## config.mk

```make
export PLATFORM = ihp-sg13g2
export DESIGN_NAME = fifo_burst_reader_flat
export DESIGN_NICKNAME = d
export VERILOG_FILES = /design/src/rtl/fifo_burst_reader_if.sv /design/src/rtl/fifo_burst_reader.sv /design/src/flat_wrapper.sv
export SDC_FILE = /design/constraint.sdc
export NUM_CORES = 1
export LEC_CHECK = 0
export ABC_AREA = 1
export ABC_CLOCK_PERIOD_IN_PS = 3500
export BUFFER_PORTS_ARGS = -buffer_cell sg13g2_buf_1
export CELL_PAD_IN_SITES_DETAIL_PLACEMENT = 1
export CELL_PAD_IN_SITES_GLOBAL_PLACEMENT = 1
export CORE_AREA = 20 20 121 124
export DETAILED_ROUTE_END_ITERATION = 8
export DIE_AREA = 0 0 141 144
export PLACE_DENSITY_LB_ADDON = 0.15
export SYNTH_ARGS = -nofsm -noshare
export SYNTH_HDL_FRONTEND = slang
export SYNTH_SLANG_ARGS = --single-unit
```

## constraint.sdc

```tcl
create_clock -name rclk -period 3.5 [get_ports rclk]
set_input_delay 0.7 -clock rclk [delete_from_list [all_inputs] [get_ports rclk]]
set_output_delay 0.7 -clock rclk [all_outputs]
set_load 0.1 [all_outputs]
```

## src/rtl/fifo_burst_reader_if.sv

```systemverilog
// Read-engine bundle: burst request channel, async-fifo read port and output word stream.
// master = burst engine side, slave = environment (requester, fifo, downstream sink).
interface fifo_burst_reader_if #(
   parameter int WORDSIZE = 8,
   parameter int LENW     = 8
) ();
   logic                req_valid;
   logic [LENW-1:0]     req_len;
   logic                req_ready;
   logic                fifo_empty;
   logic [WORDSIZE-1:0] fifo_rdata;
   logic                fifo_rd;
   logic                m_valid;
   logic                m_ready;
   logic [WORDSIZE-1:0] m_data;
   logic                m_last;

   modport master (
      input  req_valid, req_len, fifo_empty, fifo_rdata, m_ready,
      output req_ready, fifo_rd, m_valid, m_data, m_last
   );

   modport slave (
      output req_valid, req_len, fifo_empty, fifo_rdata, m_ready,
      input  req_ready, fifo_rd, m_valid, m_data, m_last
   );
endinterface

```

## src/rtl/fifo_burst_reader.sv

```systemverilog
// Read-side burst engine for the async fifo: pops N words into a 2-entry skid buffer feeding a valid/ready stream.
// Optional empty-stall abort is compiled in with FIFO_RD_TIMEOUT_EN.
module fifo_burst_reader #(
   parameter int WORDSIZE = 8,
   parameter int LENW     = 8,
   parameter int TIMEOUT  = 64
) (
   input  logic                 rclk,
   input  logic                 rst,
   fifo_burst_reader_if.master  bus,
   output logic                 done,
   output logic                 done_err,
   output logic [15:0]          words_rd
);

   typedef enum logic [1:0] {IDLE, READ, FLUSH, DONE} state_t;

   state_t              state;
   logic [LENW-1:0]     remaining;
   logic                req_ready_q;
   logic                done_q;

   logic [1:0]          buf_cnt;
   logic                wr_ptr;
   logic                rd_ptr;
   logic [WORDSIZE-1:0] buf_data [2];
   logic                buf_last [2];

   logic                req_acc;
   logic                pop;
   logic                xfer;
   logic                buf_drained;
   logic                abort;

   assign req_acc = bus.req_valid && req_ready_q;
   assign xfer    = (buf_cnt != 2'd0) && bus.m_ready;

   // A full buffer may still pop when its head leaves on the same edge.
   assign pop = (state == READ) && !bus.fifo_empty && (remaining != '0) &&
                ((buf_cnt < 2'd2) || ((buf_cnt == 2'd2) && bus.m_ready));

   assign buf_drained = (buf_cnt == 2'd0) || ((buf_cnt == 2'd1) && xfer);

   assign bus.req_ready = req_ready_q;
   assign bus.fifo_rd   = pop;
   assign bus.m_valid   = (buf_cnt != 2'd0);
   assign bus.m_data    = (buf_cnt != 2'd0) ? buf_data[rd_ptr] : '0;
   assign bus.m_last    = (buf_cnt != 2'd0) ? buf_last[rd_ptr] : 1'b0;
   assign done          = done_q;

   always_ff @(posedge rclk or negedge rst) begin
      if (!rst) begin
         state       <= IDLE;
         remaining   <= '0;
         req_ready_q <= 1'b1;
         done_q      <= 1'b0;
      end else begin
         done_q <= 1'b0;
         case (state)
            IDLE: begin
               if (req_acc) begin
                  remaining   <= bus.req_len;
                  req_ready_q <= 1'b0;
                  if (bus.req_len == '0) begin
                     state  <= DONE;
                     done_q <= 1'b1;
                  end else begin
                     state <= READ;
                  end
               end
            end
            READ: begin
               if (abort) begin
                  remaining <= '0;
                  state     <= FLUSH;
               end else if (pop) begin
                  remaining <= remaining - LENW'(1);
                  if (remaining == LENW'(1)) state <= FLUSH;
               end
            end
            // Leave FLUSH on the edge the last buffered word is accepted so done follows it directly.
            FLUSH: begin
               if (buf_drained) begin
                  state  <= DONE;
                  done_q <= 1'b1;
               end
            end
            DONE: begin
               state       <= IDLE;
               req_ready_q <= 1'b1;
            end
            default: begin
               state       <= IDLE;
               req_ready_q <= 1'b1;
            end
         endcase
      end
   end

   always_ff @(posedge rclk or negedge rst) begin
      if (!rst) begin
         buf_cnt  <= 2'd0;
         wr_ptr   <= 1'b0;
         rd_ptr   <= 1'b0;
         words_rd <= 16'd0;
      end else begin
         if (pop) begin
            wr_ptr   <= ~wr_ptr;
            words_rd <= words_rd + 16'd1;
         end
         if (xfer) rd_ptr <= ~rd_ptr;
         case ({pop, xfer})
            2'b10:   buf_cnt <= buf_cnt + 2'd1;
            2'b01:   buf_cnt <= buf_cnt - 2'd1;
            default: buf_cnt <= buf_cnt;
         endcase
      end
   end

   // Buffer storage is plain data; occupancy and pointers alone say what is valid.
   always_ff @(posedge rclk) begin
      if (pop) begin
         buf_data[wr_ptr] <= bus.fifo_rdata;
         buf_last[wr_ptr] <= (remaining == LENW'(1));
      end
   end

`ifdef FIFO_RD_TIMEOUT_EN
   localparam int STALL_W = $clog2(TIMEOUT + 1);

   logic [STALL_W-1:0] stall_cnt;
   logic               err_q;

   assign abort = (state == READ) && bus.fifo_empty &&
                  (stall_cnt == STALL_W'(TIMEOUT - 1));

   always_ff @(posedge rclk or negedge rst) begin
      if (!rst) begin
         stall_cnt <= '0;
         err_q     <= 1'b0;
      end else begin
         if ((state != READ) || pop || abort) begin
            stall_cnt <= '0;
         end else if (bus.fifo_empty) begin
            stall_cnt <= stall_cnt + STALL_W'(1);
         end
         if (abort) begin
            err_q <= 1'b1;
         end else if (req_acc) begin
            err_q <= 1'b0;
         end
      end
   end

   assign done_err = done_q & err_q;
`else
   // Without the stall limit a burst can only end normally; TIMEOUT has no effect here.
   localparam bit TIMEOUT_SET = (TIMEOUT != 0);

   assign abort    = 1'b0;
   assign done_err = done_q & TIMEOUT_SET & 1'b0;
`endif

endmodule

```

## src/flat_wrapper.sv

```systemverilog
// flat-port wrapper written by rule: the top's interface ports become plain ports
module fifo_burst_reader_flat 
#(
   parameter int WORDSIZE = 8,
   parameter int LENW     = 8,
   parameter int TIMEOUT  = 64
)
  (rclk, rst, done, done_err, words_rd, bus_req_valid, bus_req_len, bus_fifo_empty, bus_fifo_rdata, bus_m_ready, bus_req_ready, bus_fifo_rd, bus_m_valid, bus_m_data, bus_m_last);
  fifo_burst_reader_if #(.WORDSIZE(WORDSIZE), .LENW(LENW)) bus_i ();
  input  logic rclk;
  input  logic rst;
  output logic done;
  output logic done_err;
  output logic [15:0] words_rd;
  input wire logic [$bits(bus_i.req_valid)-1:0] bus_req_valid;
  input wire logic [$bits(bus_i.req_len)-1:0] bus_req_len;
  input wire logic [$bits(bus_i.fifo_empty)-1:0] bus_fifo_empty;
  input wire logic [$bits(bus_i.fifo_rdata)-1:0] bus_fifo_rdata;
  input wire logic [$bits(bus_i.m_ready)-1:0] bus_m_ready;
  output wire logic [$bits(bus_i.req_ready)-1:0] bus_req_ready;
  output wire logic [$bits(bus_i.fifo_rd)-1:0] bus_fifo_rd;
  output wire logic [$bits(bus_i.m_valid)-1:0] bus_m_valid;
  output wire logic [$bits(bus_i.m_data)-1:0] bus_m_data;
  output wire logic [$bits(bus_i.m_last)-1:0] bus_m_last;
  assign bus_i.req_valid = bus_req_valid;
  assign bus_i.req_len = bus_req_len;
  assign bus_i.fifo_empty = bus_fifo_empty;
  assign bus_i.fifo_rdata = bus_fifo_rdata;
  assign bus_i.m_ready = bus_m_ready;
  assign bus_req_ready = bus_i.req_ready;
  assign bus_fifo_rd = bus_i.fifo_rd;
  assign bus_m_valid = bus_i.m_valid;
  assign bus_m_data = bus_i.m_data;
  assign bus_m_last = bus_i.m_last;
  fifo_burst_reader #(.WORDSIZE(WORDSIZE), .LENW(LENW), .TIMEOUT(TIMEOUT)) u_core (.rclk(rclk), .rst(rst), .bus(bus_i), .done(done), .done_err(done_err), .words_rd(words_rd));
endmodule
```

==> metrics, run 1 <==
# rows=26; Rel. slew slack=0.828; CTS Buf Count=9; Mean Syn Cell Area=16.1 um^2; GRT Util Overall=0.0581; Setup Viol. Count Final=0; total setup buffers inserted after CTS=0; Layout area overhead=13.2%; most used standard cell by instance count after synthesis=dfrbpq_1; placer congestion estimate=0.500; total power=2.27 mW; Setup crit start=bus_m_ready; DRT Wirelength=8260 um; max-fanout violation count=0; Final Util=0.529; Post-layout nets=393; Post-DRT Antenna Nets=0; hold path start=u_core.words_rd[15]; n_diodes=0; post-DP HPWL=6630 um; critical path fanouts, max=4; Place WS=1.21 ns; core area=9910 um^2; dominant cells by area after synthesis=dfrbpq_1 53%, o21ai_1 7.2%, nand2_1 6.3%; CP Capture Type=output port; outcome=completed; Metal3 routed WL=3560 um; worst slew pin tran=0.432 ns; crit path kind=in2out; Starting Density=0.468; GRT Residual Overflow=0; initial antenna violation count=0; Syn Inst Count=288; full die area=20,300 um^2; Finished Layout Cells=376; I/O pin cnt=51; Highest Clock Rate=0.441 GHz; Post-synth top cells=50 x dfrbpq_1, 40 x nand2_1, 38 x inv_1; sequential share of the synthesized area=0.528; Root Buffer=buf_4; global-route wire length before repair=13,300 um; Fin Clk Skew=0.00464 ns; Worst EP arrival=1.57 ns; Worst-Skew Late Latency=0.24 ns; required time of the critical path=2.80 ns; TritonCTS clock tree=built; fill cell count=703; Vias=1,999; final setup margin=1.23 ns; flops & latches, synth=50; Cell Pwr Density=432 nW/um^2; H-tree levels=3; worst ir drop on vdd=0.00345 V; Detail Route Metal4 WL=5 um; final number of hold-violating endpoints=0; top_reg_cell synth=dfrbpq_1; largest area contributor in the synthesized netlist=dfrbpq_1; crit share post-route=0.647; Vias per Instance=5.32; wire per inst=22.0 um; CTS resizes=0; WL Metal2=4700 um; area of the multi-input gates=1770 um^2; Iter 0 DRT Violations=77; hold_buf cts=0; DR pass1 iterations=4; YS warnings=1; die width=141 um; largest net degree at the start of global routing=9; FF+latch area=2450 um^2; RSZ-0062 raised after global routing=false; share of the synthesized area in the top cell type=0.528; mapped cell area=4640 um^2; Pins Over Slew Limit=0; vias in the first global route=2,191; R2R Path Start=u_core.remaining[0]; Post-Place Cells=361; Well-Tap Cells=0; max cap viols=0; Longest Clk Path Bufs=2; worst hold stages=1; worst hold path type=reg2reg; share of cells above drive strength 1=0.0745; Reg2Reg Depth=11; Startpoint Class=input port; min Tclk post-route=2.27 ns; Setup TNS=0 ns; CTS clk-pin slew, worst paths=0.05 ns; synth unique cells=30; P_leak=276 nW; port bufs=49; remaining routing DRC violations=0; chip height=144 um; Clock Sinks=50
## layer usage
metal	part of all wire	global-route usage
Metal2	0.57	0.148
Metal3	0.43	0.0903
Metal4	0.00061	0
Metal5	0	0
## cell type report
| type | count | area share |
|---|---|---|
| Inverter | 41 | 0.0464 |
| Sequential cell | 50 | 0.467 |
| Clock inverter | 6 | 0.00623 |
| Timing Repair Buffer | 67 | 0.0927 |
| Multi-Input combinational cell | 184 | 0.337 |
| Clock buffer | 9 | 0.0249 |
| Tie cell | 19 | 0.0263 |
## critical path: stages
cell and delay (ns):
buf_1 0.09, a21oi_1 0.08, nor2_1 0.07, nand3_1 0.22
inv_4 0.05, buf_1 0.35
## through the flow
| step | hold slack (ns) | instance area (um^2) |
|---|---|---|
| 5_1_grt | 0.302 | 5250 |
| 2_1_floorplan | 0.267 | 4760 |
| 6_report | 0.289 | 5250 |
| 4_1_cts | 0.293 | 5250 |
| 3_3_place_gp | 0.269 | 5080 |
| 3_5_place_dp | 0.277 | 5080 |
## where the power goes
group / internal, mW / switching (mW)
clock network: 0.0999 / 0.129
registers: 1.03 / 0.0950
logic: 0.223 / 0.684
## registers in the layout (all words and copies together), names as in the netlist
signal	count
u_core.buf_cnt	2
u_core.buf_data	16
u_core.buf_last	2
u_core.bus.req_ready	1
u_core.done	1
u_core.rd_ptr	1
u_core.remaining	8
u_core.state	2
u_core.words_rd	16
u_core.wr_ptr	1
## kinds of logic after synthesis
kind of cell              count (synthesis)  synth area share
AOI/OAI and AO/OA                        58             0.115
and+or+nand+nor                         107             0.206
buffers and inverters                    52            0.0877
other                                     2           0.00313
DFF                                      50             0.528
xor gates and xnor gates                 19            0.0595
## path summary, 6_finish.rpt
check / end / slack [ns]
worst min-delay path: u_core.words_rd[15] / 0.29
worst max register to register: u_core.buf_cnt[0] / 1.99
max in group asynchronous: u_core.remaining[4] / 2.24
worst min register to register: u_core.words_rd[15] / 0.29
worst max-delay path: bus_fifo_rd / 1.23
min in group asynchronous: u_core.words_rd[15] / 0.73
## cells in the final DEF, fill, tap and decap left out, types with 3 or more instances in the layout
cell type   n
nand2_2     6
nor2_1     14
nand2b_2    3
o21ai_1    37
nor2_2      4
buf_1      67
inv_1      44
a22oi_1     5
nor2b_1     5
nand2_1    40
tiehi      18
a21oi_1    16
nor3_2      3
dfrbpq_1   50
nand2b_1    4
nand3_1    10
buf_4       9
xor2_1      3
nor3_1      5
nand4_1     6
xnor2_1    16
Power figures use the tool's default switching activity.
==> run 2: changes to the inputs <==
--- a/config.mk
+++ b/config.mk
@@ -6,13 +6,13 @@
 export NUM_CORES = 1
 export LEC_CHECK = 0
 export ABC_AREA = 1
-export ABC_CLOCK_PERIOD_IN_PS = 3500
+export ABC_CLOCK_PERIOD_IN_PS = 2200
 export BUFFER_PORTS_ARGS = -buffer_cell sg13g2_buf_1
 export CELL_PAD_IN_SITES_DETAIL_PLACEMENT = 1
 export CELL_PAD_IN_SITES_GLOBAL_PLACEMENT = 1
-export CORE_AREA = 20 20 121 124
+export CORE_AREA = 20 20 124 127
 export DETAILED_ROUTE_END_ITERATION = 8
-export DIE_AREA = 0 0 141 144
+export DIE_AREA = 0 0 144 147
 export PLACE_DENSITY_LB_ADDON = 0.15
 export SYNTH_ARGS = -nofsm -noshare
 export SYNTH_HDL_FRONTEND = slang
==> constraint.sdc (replaced) <==
create_clock -name rclk -period 2.2 [get_ports rclk]
set_input_delay 0.44 -clock rclk [delete_from_list [all_inputs] [get_ports rclk]]
set_output_delay 0.44 -clock rclk [all_outputs]
set_load 0.1 [all_outputs]
==> run 2 against run 1 <==
  * Design area rose by 0.17%
  * Hold slack got worse by 0.0070 ns
  * Clock skew barely moved
  * Sequential share of layout area fell by 0.081 points
  * Highest routed layer unchanged
  * Register-to-register slack got worse by 1.4 ns
  * Clock power rose by 57%
  * Die area rose by 4.3%
  * Non-clock buffer count fell by 1
  * Combinational power rose by 61%
  * Critical path type is now reg2out
  * Core utilization fell by 3.3 points
==> metrics, run 2 (same netlist as run 1, synthesis figures left out) <==
vias in the first global route=2,193 (was 2,191); Layout area overhead=13.3% (was 13.2%); Metal3 routed WL=3500 um (was 3560 um); Longest Clk Path Bufs=2 (unchanged); n_diodes=0 (unchanged); Startpoint Class=register (was input port); Rel. slew slack=0.829 (was 0.828); Starting Density=0.438 (was 0.468); DRT Wirelength=8330 um (was 8260 um); most frequent cells in the layout=65 x buf_1, 50 x dfrbpq_1, 44 x inv_1 (was 67 x buf_1, 50 x dfrbpq_1, 44 x inv_1); fill cell count=755 (was 703); R2R Path Start=u_core.remaining[0] (unchanged); global-route wire length before repair=13,300 um (about the same); Setup Viol. Count Final=0 (unchanged); max cap viols=0 (unchanged); CTS Buf Count=9 (unchanged); CTS clk-pin slew, worst paths=0.05 ns (about the same); initial antenna violation count=0 (unchanged); reg2reg end=u_core.words_rd[6] (was u_core.buf_cnt[0]); required time of the critical path=1.76 ns (was 2.80 ns); H-tree levels=3 (unchanged); share of cells above drive strength 1=0.0773 (was 0.0745); P_leak=320 nW (was 276 nW); R2R Setup Slk=0.60 ns (was 1.99 ns); crit share post-route=0.807; port bufs=49 (unchanged); most common cell after layout, fill and taps aside=buf_1 (unchanged); crit path to=bus_m_data[1] (was bus_fifo_rd); chip height=147 um (was 144 um); crit path kind=reg2out (was in2out); post-DP HPWL=6800 um (was 6630 um); Detail Route Metal4 WL=28 um (was 5 um); worst slew pin tran=0.429 ns (was 0.432 ns); I/O pin cnt=51 (unchanged); Setup TNS=0 ns (unchanged); Clock power frac=0.099 (was 0.101); # rows=27 (was 26); Well-Tap Cells=0 (unchanged); Post-layout nets=392 (was 393); die width=144 um (was 141 um); TritonCTS clock tree=built (unchanged); Vias=1,990 (was 1,999); Root Buffer=buf_4 (unchanged); Cell Pwr Density=687 nW/um^2 (was 432 nW/um^2); total setup buffers inserted after CTS=0 (unchanged); full die area=21,200 um^2 (was 20,300 um^2); WL Metal2=4800 um (was 4700 um); GRT Util Overall=0.0557 (was 0.0581); worst ir drop on vdd=0.00650 V (was 0.00345 V); Worst EP arrival=1.34 ns (was 1.57 ns); critical path fanouts, max=8 (was 4); cell-internal power=2.17 mW (was 1.36 mW); max layer used=Metal4 (unchanged); wire per inst=22.2 um (was 22.0 um); core area=10,600 um^2 (was 9910 um^2); Comb pwr share=0.403 (was 0.401); Fin Clk Skew=0.00460 ns (was 0.00464 ns); Worst-Skew Late Latency=0.23 ns (was 0.24 ns); top flop regs=u_core.buf_data (16), u_core.words_rd (16), u_core.remaining (8) (unchanged); GRT Residual Overflow=0 (unchanged); min Tclk post-route=1.78 ns; Clock Sinks=50 (unchanged); Pins Over Slew Limit=0 (unchanged); Highest Clock Rate=0.563 GHz; Iter 0 DRT Violations=66 (was 77); sequential share of power=0.497 (was 0.498); worst hold path type=reg2reg (unchanged); Net Sw Power=1.44 mW (was 0.908 mW); max-fanout violation count=0 (unchanged); largest net degree at the start of global routing=9 (unchanged); Final Util=0.497 (was 0.529); outcome=completed (unchanged); CTS resizes=0 (unchanged); Reg2Reg Depth=10 (was 11); final number of hold-violating endpoints=0 (unchanged); CP Capture Type=output port (unchanged); remaining routing DRC violations=0 (unchanged); DR pass1 iterations=4 (unchanged); Net Sw Frac=0.400 (was 0.401); Post-DRT Antenna Nets=0 (unchanged); RSZ-0062 raised after global routing=false (unchanged); placer congestion estimate=0.504 (was 0.500); hold path start=u_core.words_rd[15] (unchanged); hold_buf cts=0 (unchanged); Setup crit start=u_core.buf_cnt[1] (was bus_m_ready); Vias per Instance=5.31 (was 5.32)
[run 2: changes by cell type in the layout (fill, tap and decap cells not counted), sizes merged]
cell	previous run	this run
buf	76	75
[run 2: power groups by stage]
stage	logic [mW]	clock network [mW]	registers, mW
after floorplan	1.13	0	1.91
after detailed placement	1.47	0	1.82
after global routing	1.59	0.410	1.82
after global placement	1.45	0	1.81
final	1.46	0.359	1.80
after CTS	1.48	0.376	1.80
[run 2: area by class of cell]
cell class	instances	area, um^2	share of cell area
Tie cell	19	138	0.0262
Timing Repair Buffer	66	495	0.0943
Sequential cell	50	2450	0.466
Multi-Input combinational cell	184	1770	0.336
Clock buffer	9	131	0.0249
Clock inverter	6	32.7	0.00622
Inverter	41	243	0.0463
[run 2: metrics by stage]
stage	instance area, um^2	hold slack [ns]	cells	total power, mW	setup slack [ns]
after detailed placement	5090	0.272	360	3.29	0.393
after CTS	5250	0.287	375	3.65	0.396
after global placement	5090	0.270	360	3.26	0.441
after global routing	5250	0.294	375	3.82	0.303
after floorplan	4760	0.267	305	3.04	0.301
final	5250	0.282	375	3.61	0.424
[run 2: worst min path at each step]
| stage | cells after the start | endpoint | slack, ns |
|---|---|---|---|
| global route | 1 | u_core.words_rd[15] | 0.29 |
| floorplan | 2 | u_core.buf_data[1][6] | 0.27 |
| detailed placement | 1 | u_core.words_rd[15] | 0.27 |
| global placement | 1 | u_core.words_rd[15] | 0.27 |
| CTS | 1 | u_core.words_rd[15] | 0.29 |
| finish | 1 | u_core.words_rd[15] | 0.28 |
[run 2: worst max-delay path, cell delays in order (launching register included)]
cell      delay [ns]
dfrbpq_1        0.23
nor2_1          0.06
inv_1           0.09
buf_1           0.20
o21ai_1         0.08
a21oi_1         0.08
buf_1           0.36
[run 2: metal layers]
layer | vias to the layer above | global-route usage
Metal5 | - | 0
Metal4 | 0 | 0
Metal3 | 3 | 0.0858
Metal2 | 868 | 0.145
Metal1 | 1119 | -
==> run 3: changes to the inputs <==
--- a/config.mk
+++ b/config.mk
@@ -6,7 +6,7 @@
 export NUM_CORES = 1
 export LEC_CHECK = 0
 export ABC_AREA = 1
-export ABC_CLOCK_PERIOD_IN_PS = 2200
+export ABC_CLOCK_PERIOD_IN_PS = 1750
 export BUFFER_PORTS_ARGS = -buffer_cell sg13g2_buf_1
 export CELL_PAD_IN_SITES_DETAIL_PLACEMENT = 1
 export CELL_PAD_IN_SITES_GLOBAL_PLACEMENT = 1
==> constraint.sdc (replaced) <==
create_clock -name rclk -period 1.75 [get_ports rclk]
set_input_delay 0.35 -clock rclk [delete_from_list [all_inputs] [get_ports rclk]]
set_output_delay 0.35 -clock rclk [all_outputs]
set_load 0.1 [all_outputs]
==> run 3 against run 2 <==
  * Die area unchanged
  * Via count increased by 3.2%
  * Register-to-register slack got worse by 0.29 ns
  * First-iteration DRC count increased by 70%
==> metrics, run 3 (same netlist as run 1, synthesis figures left out) <==
outcome=completed (unchanged); CTS clk-pin slew, worst paths=0.05 ns (about the same); Rel. slew slack=0.832 (was 0.829); Starting Density=0.438 (unchanged); CTS Buf Count=9 (unchanged); port bufs=49 (unchanged); n_diodes=0 (unchanged); Well-Tap Cells=0 (unchanged); wire per inst=21.7 um (was 22.2 um); crit path kind=reg2out (unchanged); worst slew pin tran=0.422 ns (was 0.429 ns); global-route wire length before repair=13,400 um (was 13,300 um); Pins Over Slew Limit=0 (unchanged); Vias=2,053 (was 1,990); GRT Residual Overflow=0 (unchanged); TritonCTS clock tree=built (unchanged); required time of the critical path=1.40 ns (was 1.76 ns); final number of hold-violating endpoints=0 (unchanged); largest net degree at the start of global routing=9 (unchanged); max-fanout violation count=0 (unchanged); final setup margin=0.114 ns (was 0.424 ns); full die area=21,200 um^2 (unchanged); Net Sw Power=1.86 mW (was 1.44 mW); crit share post-route=0.935; Post-Place Cells=363 (was 360); Detail Route Metal4 WL=69 um (was 28 um); Clock power frac=0.098 (was 0.099); max cap viols=0 (unchanged); Comb pwr share=0.415 (was 0.403); WL Metal2=4580 um (was 4800 um); Worst EP arrival=1.29 ns (was 1.34 ns); Post-DRT Antenna Nets=0 (unchanged); Place WS=0.265 ns (was 0.393 ns); Cell Pwr Density=865 nW/um^2 (was 687 nW/um^2); cell-internal power=2.80 mW (was 2.17 mW); # rows=27 (unchanged); vias in the first global route=2,216 (was 2,193); Post-layout nets=399 (was 392); critical path fanouts, max=6 (was 8); core area=10,600 um^2 (unchanged); tightest hold margin=0.280 ns (was 0.282 ns); Iter 0 DRT Violations=112 (was 66); Net Sw Frac=0.400 (about the same); DRT Wirelength=8280 um (was 8330 um); placer congestion estimate=0.509 (was 0.504); top flop regs=u_core.buf_data (16), u_core.words_rd (16), u_core.remaining (8) (unchanged); initial antenna violation count=0 (unchanged); CP Capture Type=output port (unchanged); Layout area overhead=16.2% (was 13.3%); H-tree levels=3 (unchanged); min Tclk post-route=1.64 ns; Longest Clk Path Bufs=2 (unchanged); Highest Clock Rate=0.611 GHz; die width=144 um (unchanged); Vias per Instance=5.37 (was 5.31); worst hold path type=reg2reg (unchanged); hold_buf cts=0 (unchanged); worst ir drop on vdd=0.0118 V (was 0.00650 V); share of cells above drive strength 1=0.131 (was 0.0773); chip height=147 um (unchanged); Root Buffer=buf_4 (unchanged); Metal3 routed WL=3630 um (was 3500 um); Finished Layout Cells=382 (was 375); Clock Sinks=50 (unchanged); Setup Viol. Count Final=0 (unchanged); remaining routing DRC violations=0 (unchanged); most frequent cells in the layout=62 x buf_1, 48 x dfrbpq_1, 44 x inv_1 (was 65 x buf_1, 50 x dfrbpq_1, 44 x inv_1); GRT Util Overall=0.0555 (was 0.0557); Worst-Skew Late Latency=0.23 ns (about the same); Fin Clk Skew=0.00690 ns (was 0.00460 ns); P_leak=309 nW (was 320 nW); post-DP HPWL=6760 um (was 6800 um); sequential share of power=0.487 (was 0.497); most common cell after layout, fill and taps aside=buf_1 (unchanged); DR pass1 iterations=4 (unchanged); I/O pin cnt=51 (unchanged); Startpoint Class=register (unchanged)
-- run 3: power by group through the flow --
| stage | Sequential (mW) | Combinational, mW | Clock (mW) |
|---|---|---|---|
| floorplan | 2.40 | 1.47 | 0 |
| global placement | 2.28 | 1.90 | 0 |
| detailed placement | 2.29 | 1.94 | 0 |
| CTS | 2.27 | 1.94 | 0.469 |
| global route | 2.30 | 2.10 | 0.514 |
| finish | 2.27 | 1.93 | 0.455 |
-- run 3: final timing paths --
check / depth (start not counted) / from / to / slack (ns)
max: 8 / u_core.remaining[0] / bus_fifo_rd / 0.11
min reg2reg: 1 / u_core.words_rd[15] / u_core.words_rd[15] / 0.28
max in group asynchronous: 3 / rst / u_core.words_rd[8] / 0.94
max reg2reg: 12 / u_core.remaining[0] / u_core.remaining[6] / 0.31
min in group asynchronous: 1 / rst / u_core.buf_cnt[0] / 0.45
min: 1 / u_core.words_rd[15] / u_core.words_rd[15] / 0.28
-- run 3: per-stage QoR --
step	TNS, ns	instance area [um^2]	utilization	total power [mW]
global route	-0.0129	5390	0.509	4.91
CTS	0	5350	0.506	4.68
global placement	0	5190	0.490	4.18
floorplan	0	4810	-	3.87
detailed placement	0	5190	0.490	4.23
finish	0	5390	0.509	4.66
-- run 3: layout make-up --
class | count | area, um^2
flip-flops and latches | 50 | 2450
multi-input cells | 184 | 1810
clock buffers | 9 | 131
fillers | 764 | 5190
repair buffers | 73 | 575
inverters | 41 | 243
clock inverters | 6 | 32.7
tie cells | 19 | 138
-- run 3: metal layers --
layer	share of wire	vias up	global-route usage
Metal5	0	-	0
Metal2	0.55	916	0.144
Metal4	0.0083	0	0
Metal1	-	1128	-
Metal3	0.44	9	0.0854
-- run 3: timing repair --
item | in CTS | in global routing
setup buffers | 0 | 4
endpoints found under the setup margin | 0 | 1
hold endpoints to repair | 0 | 0
resized for setup | 0 | 3
-- run 3: critical path: stages, from the launching register on --
cell      delay (ns)
dfrbpq_2        0.21
nor2_2          0.08
nand3_1         0.18
nor2_2          0.13
nand2_2         0.07
nand3_1         0.11
inv_4           0.05
buf_2           0.11
buf_8           0.12
